$ cat src/rtl/instr_fetch_rtype.sv
// Instruction-fetch stage feeding the R-type datapath: loadable instruction memory,
// byte-addressed PC, one registered instruction per clock, automatic RAW-hazard bubbles.
module instr_fetch_rtype #(
  parameter int MEM_DEPTH      = 64,
  parameter int ADDR_W         = 6,
  parameter int HAZARD_BUBBLES = 1
) (
  input  logic              clk,
  input  logic              rst_n,
  input  logic              run,
  input  logic              load_en,
  input  logic [ADDR_W-1:0] load_addr,
  input  logic [31:0]       load_data,
  input  logic              stall,
  output logic [31:0]       instruccion,
  output logic              instr_valid,
  output logic              bubble,
  output logic [31:0]       pc,
  output logic              done
);

  typedef enum logic [1:0] {IDLE, FETCH, BUBBLE, HALT} state_t;

  localparam logic [1:0]  HB        = 2'(HAZARD_BUBBLES);
  localparam logic [31:0] HALT_WORD = 32'hFFFF_FFFF;

  state_t            state;
  logic [31:0]       mem [MEM_DEPTH];
  logic [4:0]        last_rd;
  logic [1:0]        nop_cnt;

  logic [ADDR_W-1:0] idx;
  logic [ADDR_W-1:0] idx_next;
  logic [31:0]       word;
  logic [5:0]        opcode;
  logic [4:0]        rs, rt, rd;
  logic              hazard;
  logic              more_bubbles;
  logic [1:0]        nop_inc;

  assign idx      = pc[ADDR_W+1:2];
  assign idx_next = idx + ADDR_W'(1);
  assign word     = mem[idx];
  assign opcode   = word[31:26];
  assign rs       = word[25:21];
  assign rt       = word[20:16];
  assign rd       = word[15:11];

  // $0 is never a real destination, so last_rd == 0 disables the tracker.
  assign hazard       = (last_rd != 5'd0) && ((rs == last_rd) || (rt == last_rd)) && (nop_cnt < HB);
  assign more_bubbles = (state == BUBBLE) && (nop_cnt < HB);
  assign nop_inc      = (nop_cnt >= HB) ? nop_cnt : nop_cnt + 2'd1;

  // NOTE: the instruction store has no reset so a program survives rst_n; it lives in
  // its own clocked block, apart from the reset-bearing control registers.
  always_ff @(posedge clk) begin
    if (load_en && (state == IDLE || state == HALT))
      mem[load_addr] <= load_data;
  end

  // NOTE: all sequential state uses non-blocking assignments so every register samples
  // the pre-edge values of its neighbours.
  always_ff @(posedge clk or negedge rst_n) begin
    if (!rst_n) begin
      state       <= IDLE;
      pc          <= 32'd0;
      instruccion <= 32'd0;
      instr_valid <= 1'b0;
      bubble      <= 1'b0;
      done        <= 1'b0;
      last_rd     <= 5'd0;
      nop_cnt     <= HB;
    end else begin
      case (state)
        IDLE: begin
          instruccion <= 32'd0;
          instr_valid <= 1'b0;
          bubble      <= 1'b0;
          done        <= 1'b0;
          if (run) state <= FETCH;
        end

        HALT: begin
          instruccion <= 32'd0;
          instr_valid <= 1'b0;
          bubble      <= 1'b0;
          done        <= 1'b1;
          if (!run) begin
            state <= IDLE;
            pc    <= 32'd0;
            done  <= 1'b0;
          end
        end

        FETCH, BUBBLE: begin
          if (!stall) begin
            if (more_bubbles || (state == FETCH && word != HALT_WORD && hazard)) begin
              instruccion <= 32'd0;
              instr_valid <= 1'b0;
              bubble      <= 1'b1;
              nop_cnt     <= nop_inc;
              state       <= run ? BUBBLE : IDLE;
            end else if (word == HALT_WORD) begin
              instruccion <= 32'd0;
              instr_valid <= 1'b0;
              bubble      <= 1'b0;
              done        <= 1'b1;
              state       <= HALT;
            end else begin
              // Issue path; a BUBBLE that has paid its NOPs lands here with the held word.
              instruccion <= word;
              instr_valid <= 1'b1;
              bubble      <= 1'b0;
              pc          <= 32'({idx_next, 2'b00});
              state       <= run ? FETCH : IDLE;
              if (word == 32'd0) begin
                nop_cnt <= nop_inc;
              end else if (opcode == 6'd0) begin
                last_rd <= rd;
                nop_cnt <= 2'd0;
              end else begin
                last_rd <= 5'd0;
              end
            end
          end
        end

        default: state <= IDLE;
      endcase
    end
  end

endmodule

$ cat config.mk
export PLATFORM = ihp-sg13g2
export DESIGN_NAME = instr_fetch_rtype
export DESIGN_NICKNAME = d
export VERILOG_FILES = /design/src/rtl/instr_fetch_rtype.sv
export SDC_FILE = /design/constraint.sdc
export NUM_CORES = 2
export LEC_CHECK = 0
export BUFFER_PORTS_ARGS = -buffer_cell sg13g2_buf_2
export CAP_MARGIN = 20
export CORE_UTILIZATION = 65
export DETAILED_ROUTE_END_ITERATION = 12
export MAX_ROUTING_LAYER = Metal4
export PLACE_DENSITY = 0.82
export SYNTH_ARGS = -nofsm -noshare
export SYNTH_HDL_FRONTEND = slang
export SYNTH_SLANG_ARGS = --single-unit
$ cat constraint.sdc
create_clock -name clk -period 6.2 [get_ports clk]
set_input_delay 1.24 -clock clk [delete_from_list [all_inputs] [get_ports clk]]
set_output_delay 1.24 -clock clk [all_outputs]
set_load 0.005 [all_outputs]
== Word-level counts from Yosys, hierarchy flattened ==
Memory sizes are Yosys's and may differ from the RTL's.
Cells that the tools add are included.

* Output and inout bits: 67
* Bits of input ports: 43
* Logic and storage cells: 90
* Memories kept: 1
* Bits in registers: 76
* RAM bits: 2048

{| class="wikitable"
|+ Memory list
! name !! words !! width !! rd ports !! clocked after memory_dff !! wr ports !! RTL line !! RTL
|-
| mem || 64 || 32 || 1 || 0 || 1 || 28 || <nowiki>logic [31:0] mem [MEM_DEPTH];</nowiki>
|}

* Reduce and logical (&&, ||, !) cells: 22
* Multiplexer cells: 37
* Add/subtract/negate cells: 2
* $lt $le $gt $ge: 2
* Bitwise logic cells: 4
* Eq/ne operators: 14

{| class="wikitable"
|+ Operator list
! cell !! number
|-
| 32-bit 2-to-1 mux || 7
|-
| 32-bit one-hot mux with 2 select lines || 2
|-
| 32-bit equality test, second input constant || 1
|-
| 32-bit zero test || 1
|-
| 32-bit != test, second input constant || 1
|-
| 2-bit 2-to-1 mux || 11
|-
| 2-bit != test, second input constant || 7
|-
| 1-bit 2-to-1 mux || 12
|-
| 5-bit equality test || 2
|-
| 5-bit AND reduction || 2
|-
| 6-bit by 1-bit adder with 6-bit output, second input constant || 1
|-
| 1-bit logical AND || 6
|-
| 6-bit zero test || 1
|-
| 2-bit one-hot mux with 3 select lines || 1
|-
| 3-bit AND reduction || 2
|-
| 5-bit 2-to-1 mux || 1
|-
| 5-bit nonzero test || 1
|-
| 2-bit equality test, second input constant || 2
|-
| 1-bit NOT || 4
|-
| 1-bit one-hot mux with 2 select lines || 2
|-
| 4-bit AND reduction || 1
|-
| 2-bit OR reduction || 2
|-
| 1-bit logical OR || 3
|-
| 1-bit one-hot mux with 3 select lines || 1
|-
| 7 further kinds || 7
|}

== Logic depth before layout (Yosys ltp) ==
An unclocked memory read counts as a cell.

* Word-level depth: 10
* Gate-level depth with buffers: 19
* Gate-level depth less buffers: 11

== Least setup slack after synthesis ==
No wires, ideal clock.

* Path type: input to register
* From: input port load_addr[2]
* To: memory mem[21][10]
* Buffers on the path: 4
* Slack: 3786 ps
* Data arrival time: 2291 ps
* Required time: 6078 ps
* Stages: 8
* Path through: buf_1 nor2b_1 nand2_1 buf_1 nor2_1 buf_1 buf_1 mux2_1

{| class="wikitable"
|+ RTL lines
! element !! RTL line !! RTL
|-
| from (decl) || 12 || <nowiki>input logic [ADDR_W-1:0] load_addr,</nowiki>
|-
| to (decl) || 28 ||
|}

No word-level cell before the write port.

== Worst setup path after layout ==
* From: register pc[4]
* To: register instruccion[24]

* Cells in the longest elaborated chain, start to end: 10
* Elaborated cells between the ends (all ways): 15
* Classes of those cells: 4 x eq/ne; 4 x mux; 6 x reduce/logical; 1 x memory

{| class="wikitable"
|+ RTL lines
! element !! RTL line !! RTL
|-
| from (decl) || 18 || <nowiki>output logic [31:0] pc,</nowiki>
|-
| from (signal assigned) || 114 || <nowiki>pc <= 32'({idx_next, 2'b00});</nowiki>
|-
| memory 64 x 32 bit * || -- ||
|-
| 5-bit equality test || 50 || <nowiki>assign hazard = (last_rd != 5'd0) && ((rs == last_rd) || (rt == last_rd)) && (nop_cnt < HB);</nowiki>
|-
| 1-bit logical OR || 50 ||
|-
| 1-bit logical AND (2 in series) || 50 ||
|-
| 1-bit logical AND || 97 || <nowiki>if (more_bubbles || (state == FETCH && word != HALT_WORD && hazard)) begin</nowiki>
|-
| 1-bit logical OR || 97 ||
|-
| 32-bit 2-to-1 mux * || 97 ||
|-
| 32-bit 2-to-1 mux * || 96 || <nowiki>if (!stall) begin</nowiki>
|-
| 32-bit one-hot mux with 2 select lines * || 74 || <nowiki>case (state)</nowiki>
|-
| to (signal assigned) || 111 || <nowiki>instruccion <= word;</nowiki>
|-
| to (decl) || 15 || <nowiki>output logic [31:0] instruccion,</nowiki>
|}

Mark *: on every way between the ends. The rest lies on a longest branch, timed or not. The select of a mux whose other input is x is not followed.
A chain may end at the register's enable or synchronous reset.

==> results.sh <==
export IMPL_wire_per_inst_um=44.4
export IMPL_ys_types=39
export IMPL_ctsResizeCount=0
export IMPL_combinationalPowerShare=0.228
export IMPL_power_frac_clock=0.287
export IMPL_seq_area_frac_synth=0.574
export IMPL_gr_total_overflow=0
export IMPL_setup_tns_ps=0
export IMPL_period_minus_slack_ps=4800
export IMPL_syn_inst=6622
export IMPL_ant_nets=0
export IMPL_cts_root_buf="buf_16"
export IMPL_clock_latency_ps=460
export IMPL_min_to="nop_cnt[1]"
export IMPL_dp_hpwl_um=309000
export IMPL_skew_ps=25.7
export IMPL_yosysWarnings=1
export IMPL_num_vias=61700
export IMPL_synth_area_per_cell_um2=27.1
export IMPL_report_final_hold_viol_count=0
export IMPL_yosysTopAreaCell="dfrbpq_1"
export IMPL_min_period_over_period=0.775
export IMPL_min_from="nop_cnt[1]"
export IMPL_rsz0062_at_grt="no"
export IMPL_grt_pass1_wl_um=577000
export IMPL_violations="max-fanout violations"
export IMPL_drt_iter0_drc=4496
export IMPL_drv_fanout=1
export IMPL_routed_via_density=6.71
export IMPL_h_tree_depth=6
export IMPL_die_h_um=560
export IMPL_grt_pass1_vias=64300
export IMPL_fmax_ghz=0.208
export IMPL_grt_start_max_net_pins=17
export IMPL_cts_sinks=2098
export IMPL_reg2reg_slack_ps=1400
export IMPL_arrival_ps=5140
export IMPL_slew_violations=0
export IMPL_wl_um=408000
export IMPL_cts_tree="built"
export IMPL_startpoint="pc[4]"
export IMPL_die_x_um=560
export IMPL_cts_buffer_depth=4
export IMPL_synth_area_um2=179000
export IMPL_drive_above_1_share=0.0523
export IMPL_p_sw_mw=9.92
export IMPL_synth_top_area_frac=0.574
export IMPL_post_cts_setup_buffer_count=0
export IMPL_drc=0
export IMPL_cap_violations=0
export IMPL_rr_worst_depth=16
export IMPL_initial_utilization=0.655
export IMPL_path_clk_slew_ps=30
export IMPL_holdBufCountCts=0
export IMPL_synth_main_ff_cell="dfrbpq_1"
export IMPL_end_kind="flip-flop"
export IMPL_finalSetupViolCount=0
export IMPL_ys_ff_latch=2098
export IMPL_post_place_ws_ps=1710
export IMPL_fillers=9613
export IMPL_num_io_pins=110
export IMPL_r2r_start="pc[4]"
export IMPL_critical_path_startpoint_type="flip-flop"
export IMPL_cts_buffers=344
export IMPL_fin_nets=9215
export IMPL_final_common_cell="mux2_1"
export IMPL_synthToLayoutAreaGrowth_pct=16.6
export IMPL_whs_path_depth=2
export IMPL_reg2reg_to="instruccion[24]"
export IMPL_row_count=138
export IMPL_grt_use_total=0.224
export IMPL_final_setup_worst_slack_ps=1400
export IMPL_worst_path_max_fanout=8
export IMPL_dr_pass1_iters=5
export IMPL_core_area_um2=274000
export IMPL_hp_class="reg -> reg"
export IMPL_intPower_mw=34.7
export IMPL_slew_headroom=0.594
export IMPL_p_leak_nw=5670
export IMPL_die_area_um2=314000
export IMPL_status="finished, violations left"
export IMPL_num_antenna_cells=0
export IMPL_crit_type="reg -> reg"
export IMPL_power_density_nw_per_um2=214
export IMPL_p_sw_frac=0.222
export IMPL_seqPwrFrac=0.485
export IMPL_taps=0
export IMPL_antenna_found_initial=4
export IMPL_worst_ep_required_time_ps=6540
export IMPL_routabilityCongestion=0.725
export IMPL_worst_slew_pin_slew_ps=1020
export IMPL_ys_top_cells_by_area="dfrbpq_1, mux2_1, mux4_1"
export IMPL_port_buffers=83
export IMPL_final_cell_mix="mux2_1, dfrbpq_1, tiehi"
export IMPL_irDropWorstVdd_v=0.00988
-- cell usage after synthesis, types with 6 or more instances --
cell,count
mux2_1,2228
dfrbpq_1,2098
buf_1,598
mux4_1,466
nor2_1,192
nand2_1,142
o21ai_1,131
buf_8,116
a22oi_1,69
nand2b_1,63
a21oi_1,59
buf_4,58
nand3_1,45
buf_2,42
nor3_1,36
nor2b_1,33
and2_1,29
a221oi_1,28
nand4_1,26
inv_1,23
a21o_1,22
or2_1,19
nor4_1,18
buf_16,16
or4_1,15
and4_1,8
or3_1,7
nor4_2,6
-- sequential cells by signal (all words and copies together), names as in the netlist --
name	flops
state	2
instruccion	32
pc	6
nop_cnt	2
done	1
mem	2048
last_rd	5
instr_valid	1
bubble	1
-- worst max-delay path: stages (launching register included) --
cell      delay (ps)
dfrbpq_1         270
buf_1            250
buf_1            350
buf_1            290
buf_1            330
nor3_1           150
nor2_1           410
nand4_1          430
a221oi_1         450
and4_1           250
nand4_1          160
nor4_2           390
nand3b_1         260
buf_1            220
buf_1            190
inv_1            120
a21o_1           140
-- layout make-up --
cell class              instances  area (µm²)  area share
multi-input cells            3666       67200       0.321
inverters                      26         147    0.000703
repair buffers                962        7170      0.0343
tie cells                    2074       15100      0.0720
clock buffers                 366       16600      0.0795
flip-flops and latches       2098      103000       0.492
-- power groups by stage --
stage | clock network (mW) | logic (mW) | registers, mW
floorplan | 0 | 8.04 | 21.4
global placement | 0 | 9.76 | 21.7
detailed placement | 0 | 9.86 | 21.8
CTS | 12.7 | 9.93 | 21.6
global route | 13.2 | 10.5 | 21.8
finish | 12.8 | 10.2 | 21.7
-- logic make-up after synthesis --
family                 after synthesis  share of synthesized area
AO/OA/AOI/OAI                      311                     0.0178
XOR/XNOR                             9                   0.000729
buffers and inverters              856                     0.0512
flip-flops                        2098                      0.574
multiplexers                      2695                      0.325
other                                2                  0.0000810
AND/OR/NAND/NOR                    651                     0.0315
-- through the flow --
stage / utilization / hold slack (ps) / std cells / cell area (µm²) / power [mW]
6_report: 0.763 / 295 / 9192 / 209000 / 44.6
2_1_floorplan: - / 257 / 8694 / 194000 / 29.5
4_1_cts: 0.763 / 289 / 9192 / 209000 / 44.3
3_5_place_dp: 0.703 / 281 / 8826 / 192000 / 31.6
5_1_grt: 0.763 / 303 / 9192 / 209000 / 45.5
3_3_place_gp: 0.703 / 268 / 8826 / 192000 / 31.5
-- per-layer routing --
metal	part of all wire	wire [µm]	global-route usage
Metal5	0	0	-
Metal4	0.053	21600	0.0117
Metal3	0.45	185000	0.268
Metal2	0.49	201000	0.383
-- worst max path at each step --
| stage | cells after the start | endpoint | slack [ps] |
|---|---|---|---|
| final | 16 | instruccion[24] | 1400 |
| after floorplan | 8 | mem[21][10] | 3790 |
| after global routing | 16 | instruccion[24] | 1340 |
| after CTS | 16 | instruccion[24] | 1620 |
| after global placement | 16 | instruccion[24] | 1710 |
| after detailed placement | 16 | instruccion[24] | 1710 |
(Power assumes the default switching activity.)
